<file path="config.mk">
export PLATFORM = ihp-sg13g2
export DESIGN_NAME = instr_fetcher
export DESIGN_NICKNAME = d
export VERILOG_FILES = /design/src/rtl/gpu_pkg.sv /design/src/rtl/fetch_hit_buffer.sv /design/src/rtl/instr_fetcher.sv
export SDC_FILE = /design/constraint.sdc
export NUM_CORES = 1
export LEC_CHECK = 0
export ABC_AREA = 1
export BUFFER_PORTS_ARGS = -buffer_cell sg13g2_buf_2
export CORE_ASPECT_RATIO = 1.75
export CORE_UTILIZATION = 50
export DETAILED_ROUTE_END_ITERATION = 12
export PLACE_DENSITY_LB_ADDON = 0.3
export SLEW_MARGIN = 30
export SYNTH_ARGS = -nofsm -noshare
export SYNTH_HDL_FRONTEND = slang
export SYNTH_SLANG_ARGS = --single-unit
</file>
<file path="constraint.sdc">
create_clock -name clk -period 1.35 [get_ports clk]
set_input_delay 0.135 -clock clk [delete_from_list [all_inputs] [get_ports clk]]
set_output_delay 0.135 -clock clk [all_outputs]
set_load 0.005 [all_outputs]
</file>
<file path="src/rtl/gpu_pkg.sv">
// Shared encodings for the core FSM and the instruction fetch stage.
// Used by pc, instr_fetcher and decoder so all agree on state values.
package gpu_pkg;

    localparam logic [2:0] CORE_IDLE    = 3'b000;
    localparam logic [2:0] CORE_FETCH   = 3'b001;
    localparam logic [2:0] CORE_DECODE  = 3'b010;
    localparam logic [2:0] CORE_REQUEST = 3'b011;
    localparam logic [2:0] CORE_WAIT    = 3'b100;
    localparam logic [2:0] CORE_EXECUTE = 3'b101;
    localparam logic [2:0] CORE_UPDATE  = 3'b110;
    localparam logic [2:0] CORE_DONE    = 3'b111;

    typedef enum logic [2:0] {
        FS_IDLE     = 3'b000,
        FS_FETCHING = 3'b001,
        FS_FETCHED  = 3'b010,
        FS_ERROR    = 3'b011
    } fetcher_state_t;

endpackage

</file>
<file path="src/rtl/fetch_hit_buffer.sv">
// Single-entry tag/data buffer remembering the last word returned by memory.
// Lookup is combinational so a hit can complete in the same cycle as FETCH.
module fetch_hit_buffer #(
    parameter int ADDR_BITS = 8,
    parameter int DATA_BITS = 16
) (
    input  logic                 clk,
    input  logic                 reset,
    input  logic                 wr_en,
    input  logic [ADDR_BITS-1:0] wr_tag,
    input  logic [DATA_BITS-1:0] wr_data,
    input  logic [ADDR_BITS-1:0] lookup_tag,
    output logic                 hit,
    output logic [DATA_BITS-1:0] rd_data
);

    logic                 valid_q;
    logic [ADDR_BITS-1:0] tag_q;
    logic [DATA_BITS-1:0] data_q;

    // NOTE: only the valid bit needs reset; tag/data are never used while it is
    // clear, so they live in a reset-free process and stay plain flops.
    always_ff @(posedge clk) begin
        if (!reset) begin
            valid_q <= 1'b0;
        end else if (wr_en) begin
            valid_q <= 1'b1;
        end
    end

    always_ff @(posedge clk) begin
        if (wr_en) begin
            tag_q  <= wr_tag;
            data_q <= wr_data;
        end
    end

    assign hit     = valid_q && (tag_q == lookup_tag);
    assign rd_data = data_q;

endmodule

</file>
<file path="src/rtl/instr_fetcher.sv">
// Instruction fetch stage: valid/ready read of program memory, single-entry
// hit buffer for repeated PCs, and a sticky watchdog for a silent memory.
module instr_fetcher
    import gpu_pkg::*;
#(
    parameter int PROGRAM_MEM_ADDR_BITS = 8,
    parameter int PROGRAM_MEM_DATA_BITS = 16,
    parameter int TIMEOUT_CYCLES        = 64
) (
    input  logic                             clk,
    input  logic                             reset,
    input  logic [2:0]                       core_state,
    input  logic [PROGRAM_MEM_ADDR_BITS-1:0] current_pc,
    output logic                             mem_read_valid,
    output logic [PROGRAM_MEM_ADDR_BITS-1:0] mem_read_address,
    input  logic                             mem_read_ready,
    input  logic [PROGRAM_MEM_DATA_BITS-1:0] mem_read_data,
    output logic [2:0]                       fetcher_state,
    output logic [PROGRAM_MEM_DATA_BITS-1:0] instruction,
    output logic                             fetch_timeout
);

    localparam int CNT_W = (TIMEOUT_CYCLES > 0) ? $clog2(TIMEOUT_CYCLES + 1) : 1;
    localparam logic [CNT_W-1:0] TIMEOUT_LIM = CNT_W'(TIMEOUT_CYCLES);

    fetcher_state_t                   state_q, state_d;
    logic                             valid_q, valid_d;
    logic [PROGRAM_MEM_ADDR_BITS-1:0] addr_q, addr_d;
    logic [PROGRAM_MEM_DATA_BITS-1:0] instr_q, instr_d;
    logic [CNT_W-1:0]                 cnt_q, cnt_d, cnt_inc;
    logic                             timeout_q, timeout_d;

    logic                             buf_hit;
    logic                             buf_wr;
    logic [PROGRAM_MEM_DATA_BITS-1:0] buf_data;

    fetch_hit_buffer #(
        .ADDR_BITS (PROGRAM_MEM_ADDR_BITS),
        .DATA_BITS (PROGRAM_MEM_DATA_BITS)
    ) u_hit_buffer (
        .clk        (clk),
        .reset      (reset),
        .wr_en      (buf_wr),
        .wr_tag     (addr_q),
        .wr_data    (mem_read_data),
        .lookup_tag (current_pc),
        .hit        (buf_hit),
        .rd_data    (buf_data)
    );

    assign cnt_inc = (cnt_q == {CNT_W{1'b1}}) ? cnt_q : cnt_q + 1'b1;

    // NOTE: every output of this block gets a default first, so no branch can
    // leave a signal unassigned and infer a latch.
    always_comb begin
        state_d   = state_q;
        valid_d   = valid_q;
        addr_d    = addr_q;
        instr_d   = instr_q;
        cnt_d     = cnt_q;
        timeout_d = timeout_q;
        buf_wr    = 1'b0;

        unique case (state_q)
            FS_IDLE: begin
                if (core_state == CORE_FETCH) begin
                    if (buf_hit) begin
                        instr_d = buf_data;
                        state_d = FS_FETCHED;
                    end else begin
                        valid_d = 1'b1;
                        addr_d  = current_pc;
                        cnt_d   = '0;
                        state_d = FS_FETCHING;
                    end
                end
            end
            FS_FETCHING: begin
                // A response always beats the watchdog firing in the same cycle.
                if (mem_read_ready) begin
                    instr_d = mem_read_data;
                    buf_wr  = 1'b1;
                    valid_d = 1'b0;
                    state_d = FS_FETCHED;
                end else begin
                    cnt_d = cnt_inc;
                    if (TIMEOUT_CYCLES != 0 && cnt_inc == TIMEOUT_LIM) begin
                        valid_d   = 1'b0;
                        timeout_d = 1'b1;
                        state_d   = FS_ERROR;
                    end
                end
            end
            FS_FETCHED: begin
                if (core_state == CORE_DECODE) begin
                    state_d = FS_IDLE;
                end
            end
            FS_ERROR: begin
                valid_d = 1'b0;
            end
            default: begin
                state_d = FS_IDLE;
                valid_d = 1'b0;
            end
        endcase
    end

    // NOTE: sequential state uses non-blocking assignments only, so every flop
    // samples the pre-edge value of every other flop.
    always_ff @(posedge clk) begin
        if (!reset) begin
            state_q   <= FS_IDLE;
            valid_q   <= 1'b0;
            addr_q    <= '0;
            instr_q   <= '0;
            cnt_q     <= '0;
            timeout_q <= 1'b0;
        end else begin
            state_q   <= state_d;
            valid_q   <= valid_d;
            addr_q    <= addr_d;
            instr_q   <= instr_d;
            cnt_q     <= cnt_d;
            timeout_q <= timeout_d;
        end
    end

    assign mem_read_valid   = valid_q;
    assign mem_read_address = addr_q;
    assign fetcher_state    = state_q;
    assign instruction      = instr_q;
    assign fetch_timeout    = timeout_q;

endmodule

</file>
After elaboration in Yosys (flattened, before gate mapping)
Index checks and enable logic that the tools add are counted.
{ "classes": {"add_sub_neg": 1, "multipliers": 0, "div_mod_pow": 0, "order_cmp": 0, "n_eq_ne": 15, "shift": 0, "mux": 22, "bitwise_logic": 4, "n_reduce_logical": 9} }
{ "ops": {"columns": ["op", "n"], "rows": [
  ["2-to-1 mux 16 bit", 3],
  ["case mux 16 bit (2 select lines)", 1],
  ["2-to-1 mux 7 bit", 4],
  ["AND reduction 4 bit", 4],
  ["== test 7 bit, second input constant", 2],
  ["case mux 7 bit (2 select lines)", 1],
  ["2-to-1 mux 3 bit", 4],
  ["!= test 2 bit, second input constant", 6],
  ["case mux 3 bit (4 select lines)", 1],
  ["== test 3 x 2 -> 1 bit, second input constant", 3],
  ["== test 8 bit", 1],
  ["adder 7 x 1 -> 7 bit, second input constant", 1],
  ["== test 3 x 1 -> 1 bit, second input constant", 2],
  ["2-to-1 mux 1 bit", 6],
  ["AND reduction 3 bit", 2],
  ["NOT 1 bit", 4],
  ["logical NOT 3 bit", 1],
  ["!= test 3 bit, second input constant", 1],
  ["case mux 1 bit (3 select lines)", 1],
  ["2-to-1 mux 2 bit", 1],
  ["nonzero test 2 bit", 1],
  ["logical AND 1 bit", 1]
]} }
{ "totals": {"ff_bits": 61, "latch_bits": 0, "mem_bits_rw": 0, "mem_bits_ro": 0, "out_inout_bits": 29, "mem_count": 0} }

Longest topological paths before layout
Gate-level depths: netlist (run 1).
{ "logic_depth": {"word_depth": 6, "mapped_depth": 13, "ltp_nobuf": 11} }

Hierarchy
From an unflattened synthesis (run 1), not the netlist that was laid out.
{ "unflattened": {"hier_cells": 291, "hier_area_um2": 5308.9} }
{ "by_module_without_submodules": {"columns": ["mod", "n_inst", "cells_per_inst", "area_per_inst_um2"], "rows": [
  ["instr_fetcher", 1, 209, 3246.0],
  ["fetch_hit_buffer", 1, 82, 2063.0]
]} }

Worst setup path before layout (run 1)
No wires, ideal clock.
{ "synth_path": {"path_kind": "reg2reg", "from": "register u_hit_buffer.tag_q[5]", "to": "register instr_q[10], in the netlist instruction[10]", "t_arrival_ns": 0.943, "required_ns": 1.232, "slack_ns": 0.288, "path_stages_with_launch": 12, "path_buffers": 2, "period_less_slack_ns": 1.062, "path_cell_list": "dfrbpq_1 > xnor2_1 > nand2_1 > nor2b_2 > nand3_1 > nand2_2 > nand3_1 > buf_4 > buf_8 > nand2b_2 > nand2_2 > nor2_2"} }
{ "synth_between": {"elab_chain_len": 4} }
{ "synth_rtl": {"columns": ["item", "line_no", "text"], "rows": [
  ["from (decl)", "fetch_hit_buffer.sv:18", "logic [ADDR_BITS-1:0] tag_q;"],
  ["from (signal assigned)", "fetch_hit_buffer.sv:33", "tag_q <= wr_tag;"],
  ["== test 8 bit", "fetch_hit_buffer.sv:38", "assign hit = valid_q && (tag_q == lookup_tag);"],
  ["logical AND 1 bit", "fetch_hit_buffer.sv:38", null],
  ["!= test 2 bit (no source line)", null, null],
  ["AND reduction 4 bit (no source line)", null, null],
  ["to (signal assigned)", "instr_fetcher.sv:123", "instr_q <= instr_d;"],
  ["to (decl)", "instr_fetcher.sv:29", "logic [PROGRAM_MEM_DATA_BITS-1:0] instr_q, instr_d;"]
]} }
Every way passes these cells.
A chain may end at the register's enable or synchronous reset.

Worst setup path after layout (run 1)
{ "layout_path": {"from": "register u_hit_buffer.tag_q[6]", "to": "register addr_q[4], in the netlist mem_read_address[4]"} }
{ "layout_between": {"elab_chain_len": 4} }
{ "layout_rtl": {"columns": ["item", "line_no", "text"], "rows": [
  ["== test 8 bit", "fetch_hit_buffer.sv:38", null],
  ["logical AND 1 bit", "fetch_hit_buffer.sv:38", null],
  ["NOT 1 bit (no source line)", null, null],
  ["AND reduction 3 bit (no source line)", null, null],
  ["to (signal assigned)", "instr_fetcher.sv:122", "addr_q <= addr_d;"],
  ["to (decl)", "instr_fetcher.sv:28", "logic [PROGRAM_MEM_ADDR_BITS-1:0] addr_q, addr_d;"]
]} }
Every way passes these cells.

==> results by group, run 1 <==
Run status
  – Status: complete, but fails checks
  – Failing checks: max-fanout violations

Finish
  – Final instance area: ~0.0078 mm2
  – Multi-input gate area: roughly 0.0025 mm2
  – Fillers: about 600
  – Ant diodes: 0
  – Fraction of layout cells with a size suffix above 1: approximately a quarter
  – Nets: about 600
  – Area grow syn2layout: 30.2%
  – Sequential cell area: between 0.002 and 0.003 mm2

Global routing
  – Tot GR Track Use: between 7 and 8%
  – Initial antenna violation count: 0
  – Vias in the first global route: roughly 2700
  – Largest net degree at the start of global routing: 17
  – First-pass GRT wire length: between 15000 and 20000 um
  – Total gr overflow: 0

Worst setup path
  – Critical Path Fanout Max: 8
  – Largest stage delay on the critical path: roughly 0.19 ns
  – Critical R2R Launch: u_hit_buffer.tag_q[6]
  – Startpoint class of the critical path: flip-flop
  – R2R cell count: 11
  – CP delay by family, top: simple AND/OR/NAND/NOR gates
  – Crit Path Class: flip-flop to flip-flop
  – Worst EP required: 1.52 ns
  – Critical path, cell by cell: xnor2_1 > nand2_1 > nor2b_2 > nand3_1 > buf_1 > nor2_2 > nor2_2 > buf_8 > buf_1 > a21oi_1 > nor2_1
  – RR Endpoint: mem_read_address[4]
  – Critical-path top delay cell: dfrbpq_2
  – Endpoint class of the critical path: flip-flop
  – Total buffers and inverters traversed by the critical path: 3
  – R2r setup slk: 0.08 ns
  – Critical Path AT: around 1.4 ns

Synth
  – Yosys cell types: 30
  – Yosys warning total: 1
  – Sequential area share after synthesis: about half
  – Seq cells post-synth: 60
  – Syn Inst Count: 401
  – Syn_area_per_cell: between 10 and 15 um2
  – Synth Flop Type: dfrbpq_1
  – Synthesized area: between 0.005 and 0.006 mm2

STA
  – Slew headroom: approximately 90%
  – Setup TNS Final: 0 ns
  – Final hold violation count: 0
  – Max-fanout violation count: 1
  – RSZ-0062 raised after global routing: yes
  – Setup violators final: 0
  – Worst-margin pin slew: between 0.2 and 0.25 ns
  – F_max: approximately 0.8 GHz
  – Skew final: 0.00616 ns
  – Fin crit period: 1.27 ns
  – Period utilisation layout: approximately 94%
  – Fin. max-slew vios: 0

Drt
  – Violation count after the first detailed-route iteration: 112
  – Routed WL: around 10000 um
  – DR WL/cell: between 15 and 20 um
  – Drt drc: 0
  – Post-DRT Antenna Nets: 0
  – Vias per std cell: between 4 and 5
  – DR vias: between 2000 and 3000
  – Drt pass-1 iters: 4

Clocking
  – Root buffer cell: buf_8
  – Post-CTS Hold Fix Bufs: 0
  – Htree depth: 4
  – Worst-skew pair later-pin latency: between 0.2 and 0.3 ns
  – CTS sink count: 60
  – Clock buffer depth: 2
  – TritonCTS Buffers: 17
  – Clock-pin slew on the worst setup and hold paths: approximately 0.03 ns
  – CTS tree: built

Place
  – HPWL Detailed: roughly 8200 um
  – Count of input and output buffers: between 50 and 60
  – Final GP Congestion: ~0.48
  – Cell Area, Placed: about 0.0069 mm2

Min path
  – Hold Path Origin: mem_read_data[1]
  – Hold depth: 3
  – HP Class: input port to flip-flop
  – Hold Path End: u_hit_buffer.rd_data[1]

Die
  – Die height: 179 um
  – Num ports: 59
  – # rows: 37
  – Chip width: 118 um
  – Tap Cells: 0
  – Die area: roughly 0.021 mm2
  – Initial Utilization: 51.9%
  – Core Region: between 0.01 and 0.015 mm2

Power and ir drop
  – Leakage Power: ~280 nW
  – Worst IR drop on VDD: roughly 9.5 mV
  – Power Density: slightly below 1000 mW/mm2

Run
  – Max-cap violations: 0
synthesized netlist by cell type, drive strengths merged, types with 2 or more instances:
library cell  instances  area (um2)
dfrbpq               60        2940
nand3                17         154
inv                  47         269
nand2                89         708
buf                  18         241
nor2                 52         443
nor3                  4        43.5
nor2b                23         212
nand2b               18         240
o21ai                39         354
xnor2                 4        58.1
xor2                  2        29.0
a21oi                22         200
report_power, final:
| part | total [W] | internal, W | switching, W |
|---|---|---|---|
| Clock | 0.00243 | 0.00178 | 0.000648 |
| Combinational | 0.00172 | 0.000869 | 0.000847 |
| Sequential | 0.00346 | 0.00324 | 0.000221 |
| Total | 0.00760 | 0.00589 | 0.00172 |
layout by cell type (no fill, tap or decap), types with 2 or more instances in the layout:
cell type	instances
buf_8	2
inv_2	5
nand2b_1	4
nand2_1	71
buf_2	66
o21ai_1	39
nor2_1	32
nor2b_2	2
nand3_1	17
nand2_2	18
inv_1	45
buf_16	16
xnor2_1	4
xor2_1	2
nor2_2	20
dfrbpq_1	59
buf_4	2
nor2b_1	21
buf_1	24
a21oi_1	22
nor3_1	3
nand2b_2	14
tiehi	60
worst min-delay path, delay by kind of cell:
family                 cells  cell delay [ns]
buffers and inverters      1             0.06
AOI/OAI and AO/OA          1             0.04
and+or+nand+nor            1             0.04
logic make-up after synthesis:
family          count (synthesis)  share of synthesized area, %
mux                             1                         0.305
simple gates                  205                          30.6
flops                          60                          49.3
compound gates                 62                          9.50
other cells                     2                         0.244
buf+inv                        65                          8.56
xor+xnor                        6                          1.46
routing by layer:
metal	track usage (%)	up-vias	wire (um)
Metal1	-	1547	-
Metal2	20.9	1136	6380
Metal5	0	-	0
Metal3	9.58	39	3590
Metal4	0	0	299
cell type report:
class | count | share of cell area (%)
Clock buffer | 17 | 9.66
Clock inverter | 4 | 0.281
Inverter | 47 | 3.48
Multi-Input combinational cell | 274 | 32.3
Sequential cell | 60 | 37.9
Tie cell | 61 | 5.70
Timing Repair Buffer | 93 | 10.6
stage by stage:
step                std cells  utilization, %  hold WS, ns  total power [W]  setup WS (ns)
floorplan                 460               -        0.234          0.00464          0.288
global placement          533            60.3        0.276          0.00509         0.0879
detailed placement        533            60.3        0.276          0.00515         0.0381
CTS                       554            67.0       0.0121          0.00761         0.0340
global route              556            67.6       0.0209          0.00798        -0.0123
finish                    556            67.6       0.0276          0.00760         0.0842
registers in the layout, summed over array words and instances (netlist names):
| name | flops |
|---|---|
| fetcher_state | 2 |
| u_hit_buffer.tag_q | 8 |
| u_hit_buffer.rd_data | 16 |
| mem_read_valid | 1 |
| cnt_q | 7 |
| u_hit_buffer.valid_q | 1 |
| fetch_timeout | 1 |
| instruction | 16 |
| mem_read_address | 8 |
worst max path at each step:
stage | start | end | slack (ns) | cells after the start
6_report | u_hit_buffer.tag_q[6] | mem_read_address[4] | 0.08 | 11
5_1_grt | fetcher_state[1] | mem_read_address[6] | -0.01 | 10
4_1_cts | u_hit_buffer.tag_q[6] | instruction[13] | 0.03 | 11
3_5_place_dp | current_pc[6] | instruction[4] | 0.04 | 11
3_3_place_gp | current_pc[6] | instruction[4] | 0.09 | 11
2_1_floorplan | u_hit_buffer.tag_q[5] | instruction[10] | 0.29 | 11
timing repair:
item / in CTS / in global routing
setup buffers: 0 / 2
setup endpoints to repair: 0 / 30
resized for setup: 0 / 18
(Power assumes the default switching activity.)
==> inputs of run 2 (changes only) <==
--- a/config.mk
+++ b/config.mk
@@ -10,7 +10,7 @@
 export CORE_ASPECT_RATIO = 1.75
 export CORE_UTILIZATION = 50
 export DETAILED_ROUTE_END_ITERATION = 12
-export PLACE_DENSITY_LB_ADDON = 0.3
+export PLACE_DENSITY = 0.79
 export SLEW_MARGIN = 30
 export SYNTH_ARGS = -nofsm -noshare
 export SYNTH_HDL_FRONTEND = slang
==> run 2 against run 1 <==
The flow still finishes with violations (max-fanout violations). Sequential share of layout area is 0.071 points lower. Largest cell class unchanged. Via count grew 3.4%. Critical path depth did not move. Non-clock buffer count increased by 1. Clock power about the same. First-iteration DRC count increased by 13%. Core utilization rose by 0.13 points. Global-route usage up 0.36 points. Final cell count up 0.18%. Largest power group unchanged.
==> results by group, run 2 (synthesis results as in run 1) <==
Clocking
  – Post-CTS Hold Fix Bufs: 0 (unchanged)
  – CTS sink count: 60 (unchanged)
  – Clock buffer depth: 2 (unchanged)
  – Worst-skew pair later-pin latency: 0.29 ns (about the same)
  – Htree depth: 4 (unchanged)
  – Clock-pin slew on the worst setup and hold paths: 0.03 ns (about the same)
  – CTS tree: built
  – TritonCTS Buffers: 17 (unchanged)
  – Root buffer cell: buf_8

STA
  – Fin. max-slew vios: 0 (unchanged)
  – F_max: 0.796 GHz (+0.73%)
  – Period utilisation layout: 93.1% (-0.68 points)
  – RSZ-0062 raised after global routing: yes
  – Worst-margin pin slew: 0.191 ns (-0.0435 ns)
  – Max-fanout violation count: 1 (unchanged)
  – Setup WS post-layout: 0.0934 ns (+0.00921 ns)
  – Setup violators final: 0 (unchanged)
  – Fin crit period: 1.26 ns (-0.00921 ns)
  – Final hold violation count: 0 (unchanged)
  – Slew headroom: 92.4% (+1.7 points)
  – Skew final: 0.00467 ns (-0.00149 ns)

Drt
  – DR vias: 2815 (+3.4%)
  – Drt pass-1 iters: 4 (unchanged)
  – Post-DRT Antenna Nets: 0 (unchanged)
  – DR WL/cell: 19.0 um (+2.8%)
  – Violation count after the first detailed-route iteration: 127 (+13%)
  – Drt drc: 0 (unchanged)
  – Routed WL: 10600 um (+3.0%)
  – Vias per std cell: 5.05 (+3.2%)

Global routing
  – Vias in the first global route: 2800 (+2.1%)
  – Largest net degree at the start of global routing: 17 (unchanged)
  – Tot GR Track Use: 7.58% (+0.36 points)
  – Initial antenna violation count: 0 (unchanged)
  – Total gr overflow: 0 (unchanged)
  – First-pass GRT wire length: 17200 um (+5.2%)

Die
  – Tap Cells: 0 (unchanged)
  – Num ports: 59 (unchanged)
  – Die height: 179 um (unchanged)
  – Initial Utilization: 51.9% (unchanged)
  – Core Region: 0.0115 mm2 (unchanged)
  – Chip width: 118 um (unchanged)
  – Die area: 0.0211 mm2 (unchanged)
  – # rows: 37 (unchanged)

Place
  – HPWL Detailed: 8320 um (+1.6%)
  – Worst Setup Slack post-DPL: 0.102 ns (+0.0634 ns)
  – Count of input and output buffers: 57 (unchanged)
  – Final GP Congestion: 0.508 (+6.5%)

Min path
  – HP Class: input port to flip-flop

Worst setup path
  – Critical Path Fanout Max: 8 (unchanged)
  – Crit Path Class: flip-flop to flip-flop
  – Endpoint class of the critical path: flip-flop
  – Critical Path AT: 1.43 ns (about the same)
  – Startpoint class of the critical path: flip-flop
  – Worst EP required: 1.52 ns (about the same)

Finish
  – Most common cell after layout, fill and taps aside: nand2_1
  – Ant diodes: 0 (unchanged)
  – Area grow syn2layout: 30.5%
  – Fillers: 565 (-7.2%)
  – Fraction of layout cells with a size suffix above 1: 26.4% (-0.23 points)
  – Commonest cells after routing, fill and taps aside: nand2_1 (71), buf_2 (62), tiehi (60)
  – Nets: 585 (+0.17%)

Power and ir drop
  – Power Density: 980 mW/mm2 (about the same)
  – Total power: 0.00762 W (+0.26%)
  – Worst IR drop on VDD: 19.6 mV (+110%)
  – Leakage Power: 288 nW (+3.6%)

Run status
  – Failing checks: max-fanout violations
  – Status: complete, but fails checks

Run
  – Max-cap violations: 0 (unchanged)
run 2: cell count changes in the layout (fill, tap and decap cells not counted):
cell	change
buf_2	-4
buf_4	+4
buf_1	+2
buf_8	-1
inv_1	+1
inv_2	-1
nor2b_1	-1
nor2b_2	+1
run 2: report_power, final:
group / switching, W / internal [W] / total (W)
Clock: 0.000656 / 0.00178 / 0.00243
Sequential: 0.000226 / 0.00324 / 0.00347
Combinational: 0.000860 / 0.000863 / 0.00172
run 2: routing by layer:
| layer | GRT usage, % | wire, um | vias to the layer above |
|---|---|---|---|
| Metal1 | - | - | 1552 |
| Metal2 | 22.5 | 6350 | 1179 |
| Metal3 | 9.67 | 3650 | 84 |
| Metal4 | 0 | 582 | 0 |
| Metal5 | 0 | 0 | - |
run 2: worst max-delay path, stage by stage, from the launching register on:
cell and delay (ns):
dfrbpq_1 0.20, xnor2_1 0.14, nand2_1 0.09, nor2b_2 0.05, nand3_1 0.15, nand2_2 0.07, nand3_1 0.08, buf_4 0.11
buf_4 0.10, nand2b_2 0.04, nand2_2 0.05, nor2_1 0.05
run 2: final timing paths:
path	startpoint	slack [ns]	end	cells after the start
min reg2reg	u_hit_buffer.rd_data[2]	0.29	u_hit_buffer.rd_data[2]	2
max reg2reg	u_hit_buffer.tag_q[6]	0.09	instruction[12]	11
min	mem_read_data[0]	0.02	u_hit_buffer.rd_data[0]	3
max	u_hit_buffer.tag_q[6]	0.09	instruction[12]	11
run 2: final cells by class:
class / instances / area [um2] / area share [%]
Clock buffer: 17 / 749 / 9.64
Clock inverter: 4 / 21.8 / 0.280
Multi-Input combinational cell: 274 / 2510 / 32.3
Timing Repair Buffer: 94 / 838 / 10.8
Tie cell: 61 / 443 / 5.69
Sequential cell: 60 / 2940 / 37.8
Inverter: 47 / 269 / 3.45
run 2: what timing repair did:
item,4_1_cts,5_1_grt
resized for setup,0,12
setup buffers,0,3
setup endpoints to repair,0,33
run 2: through the flow:
step	instances	hold WS (ns)	instance area (um2)	utilization, %	setup TNS (ns)
floorplan	460	0.234	6390	-	0
global placement	533	0.275	6940	60.5	0
detailed placement	533	0.283	6940	60.5	0
CTS	554	0.0125	7710	67.2	0
global route	557	0.0260	7770	67.7	-0.0531
finish	557	0.0236	7770	67.7	0
==> inputs of run 3 (changes only) <==
--- a/config.mk
+++ b/config.mk
@@ -7,10 +7,10 @@
 export LEC_CHECK = 0
 export ABC_AREA = 1
 export BUFFER_PORTS_ARGS = -buffer_cell sg13g2_buf_2
-export CORE_ASPECT_RATIO = 1.75
-export CORE_UTILIZATION = 50
+export CORE_UTILIZATION = 35
 export DETAILED_ROUTE_END_ITERATION = 12
-export PLACE_DENSITY = 0.79
+export MAX_ROUTING_LAYER = Metal4
+export PLACE_DENSITY = 0.6
 export SLEW_MARGIN = 30
 export SYNTH_ARGS = -nofsm -noshare
 export SYNTH_HDL_FRONTEND = slang
==> run 3 against run 2 <==
The flow still finishes with violations (max-fanout violations). Clock-buffer cell count did not move. Register-to-register slack barely moved. Combinational power barely moved. Largest cell class unchanged. Largest power group unchanged.
==> results by group, run 3 (synthesis results as in run 1) <==
Power and ir drop
  – Worst IR drop on VDD: 6.43 mV (-67%)
  – Leakage Power: 603 nW (+110%)
  – Power Density: 862 mW/mm2 (-12%)

Die
  – Num ports: 59 (unchanged)
  – Chip width: 165 um (+41%)
  – Die height: 165 um (-7.8%)
  – # rows: 34 (-8.1%)
  – Tap Cells: 0 (unchanged)
  – Core Region: 0.0167 mm2 (+46%)
  – Initial Utilization: 35.6% (-16 points)
  – Die area: 0.0274 mm2 (+30%)

Global routing
  – Vias in the first global route: 2851 (+1.8%)
  – Initial antenna violation count: 0 (unchanged)
  – Largest net degree at the start of global routing: 17 (unchanged)
  – Tot GR Track Use: 7.62% (+0.042 points)
  – First-pass GRT wire length: 16800 um (-2.4%)
  – Total gr overflow: 0 (unchanged)

Drt
  – Drt drc: 0 (unchanged)
  – Post-DRT Antenna Nets: 0 (unchanged)
  – Drt pass-1 iters: 4 (unchanged)
  – DR vias: 2755 (-2.1%)
  – Violation count after the first detailed-route iteration: 97 (-24%)
  – Vias per std cell: 4.82 (-4.5%)
  – DR WL/cell: 18.0 um (-5.2%)
  – Routed WL: 10300 um (-2.8%)

Worst setup path
  – Crit Path Class: flip-flop to flip-flop
  – Total buffers and inverters traversed by the critical path: 3 (+1)
  – CP delay by family, top: simple AND/OR/NAND/NOR gates
  – Critical path, cell by cell: nor2_1 > nor2_2 > nand2_2 > nor2_2 > nand3_1 > buf_1 > nor2_2 > nor2_2 > buf_1 > buf_1 > nand3_1 > nand2_1 > nor2b_1
  – Critical-path top delay cell: dfrbpq_1
  – Most used cell, CP: nor2_2
  – Startpoint class of the critical path: flip-flop
  – Worst EP required: 1.56 ns (+0.04 ns)
  – Endpoint class of the critical path: flip-flop
  – Critical Path AT: 1.47 ns (+0.04 ns)
  – Largest stage delay on the critical path: 0.20 ns (about the same)
  – Critical Path Fanout Max: 6 (-2)

Clocking
  – CTS tree: built
  – Clock-pin slew on the worst setup and hold paths: 0.03 ns (about the same)
  – Worst-skew pair later-pin latency: 0.33 ns (+0.04 ns)
  – Clock buffer depth: 2 (unchanged)
  – Htree depth: 4 (unchanged)
  – Root buffer cell: buf_4
  – CTS sink count: 60 (unchanged)
  – TritonCTS Buffers: 17 (unchanged)

Place
  – Final GP Congestion: 0.604 (+19%)
  – HPWL Detailed: 8160 um (-1.9%)
  – Cell Area, Placed: 0.00689 mm2 (-0.78%)
  – Worst Setup Slack post-DPL: 0.0502 ns (-0.0514 ns)
  – Count of input and output buffers: 57 (unchanged)

STA
  – Final hold violation count: 0 (unchanged)
  – Period utilisation layout: 93.3% (+0.17 points)
  – Slew headroom: 90.9% (-1.5 points)
  – F_max: 0.794 GHz (-0.18%)
  – Fin crit period: 1.26 ns (+0.00231 ns)
  – Setup violators final: 0 (unchanged)
  – Max-fanout violation count: 1 (unchanged)
  – Skew final: 0.00294 ns (-0.00173 ns)
  – Worst-margin pin slew: 0.229 ns (+0.0380 ns)
  – Setup WS post-layout: 0.0911 ns (-0.00231 ns)
  – Fin. max-slew vios: 0 (unchanged)

Min path
  – HP Class: input port to flip-flop

Finish
  – Fillers: 1050 (+86%)
  – Fraction of layout cells with a size suffix above 1: 25.4% (-1.0 points)
  – Final core utilization: 45.8% (-22 points)
  – Area grow syn2layout: 28.5%
  – Nets: 599 (+2.4%)
  – Most common cell after layout, fill and taps aside: nand2_1
  – Ant diodes: 0 (unchanged)
  – Commonest cells after routing, fill and taps aside: nand2_1 (69), dfrbpq_1 (60), tiehi (60)
  – Final instance area: 0.00766 mm2 (-1.5%)
  – Sequential cell area: 0.00294 mm2 (about the same)
  – Multi-input gate area: 0.00253 mm2 (+0.58%)

Run
  – Max-cap violations: 0 (unchanged)

Run status
  – Status: complete, but fails checks
  – Failing checks: max-fanout violations
[run 3: area by class of cell]
cell class	instances	area share, %
Timing Repair Buffer	108	13.9
Clock buffer	17	5.12
Multi-Input combinational cell	274	33.0
Inverter	47	3.51
Sequential cell	60	38.4
Clock inverter	4	0.284
Tie cell	61	5.78
[run 3: tightest hold or removal path, cell delays in order]
cell and delay, ns:
buf_2 0.06, inv_1 0.05, o21ai_1 0.07
[run 3: path summary, 6_finish.rpt]
path                           startpoint  depth (start not counted)  slack, ns                      end
setup / recovery    u_hit_buffer.tag_q[0]                         13       0.09      mem_read_address[6]
hold / removal           mem_read_data[6]                          3      0.009  u_hit_buffer.rd_data[6]
setup reg to reg    u_hit_buffer.tag_q[0]                         13       0.09      mem_read_address[6]
hold reg to reg   u_hit_buffer.rd_data[9]                          2       0.29  u_hit_buffer.rd_data[9]
[run 3: what timing repair did]
action,in CTS,in global routing
gates resized for setup,0,13
setup buffers,0,8
endpoints found under the setup margin,0,20
hold buffers,15,0
endpoints found under the hold margin,15,0
[run 3: stage by stage]
step                setup TNS, ns  instances  hold WS [ns]  power [W]
finish                          0        571       0.00876    0.00660
CTS                             0        563       0.00216    0.00659
global route              -0.0213        571       0.00408    0.00701
detailed placement              0        527         0.282    0.00513
floorplan                       0        460         0.234    0.00464
global placement                0        527         0.279    0.00510
[run 3: per-layer routing]
layer   routed length [um]  global-route usage (%)  up-vias
Metal2                5670                    13.4     1143
Metal3                4450                    9.08       40
Metal1                   -                       -     1572
Metal5                   0                       -        -
Metal4                 167                       0        0
[run 3: report_power, final]
| group | switching, W | internal [W] |
|---|---|---|
| combinational | 0.000841 | 0.000897 |
| sequential | 0.000217 | 0.00323 |
| clock | 0.000507 | 0.000900 |
| total | 0.00157 | 0.00503 |
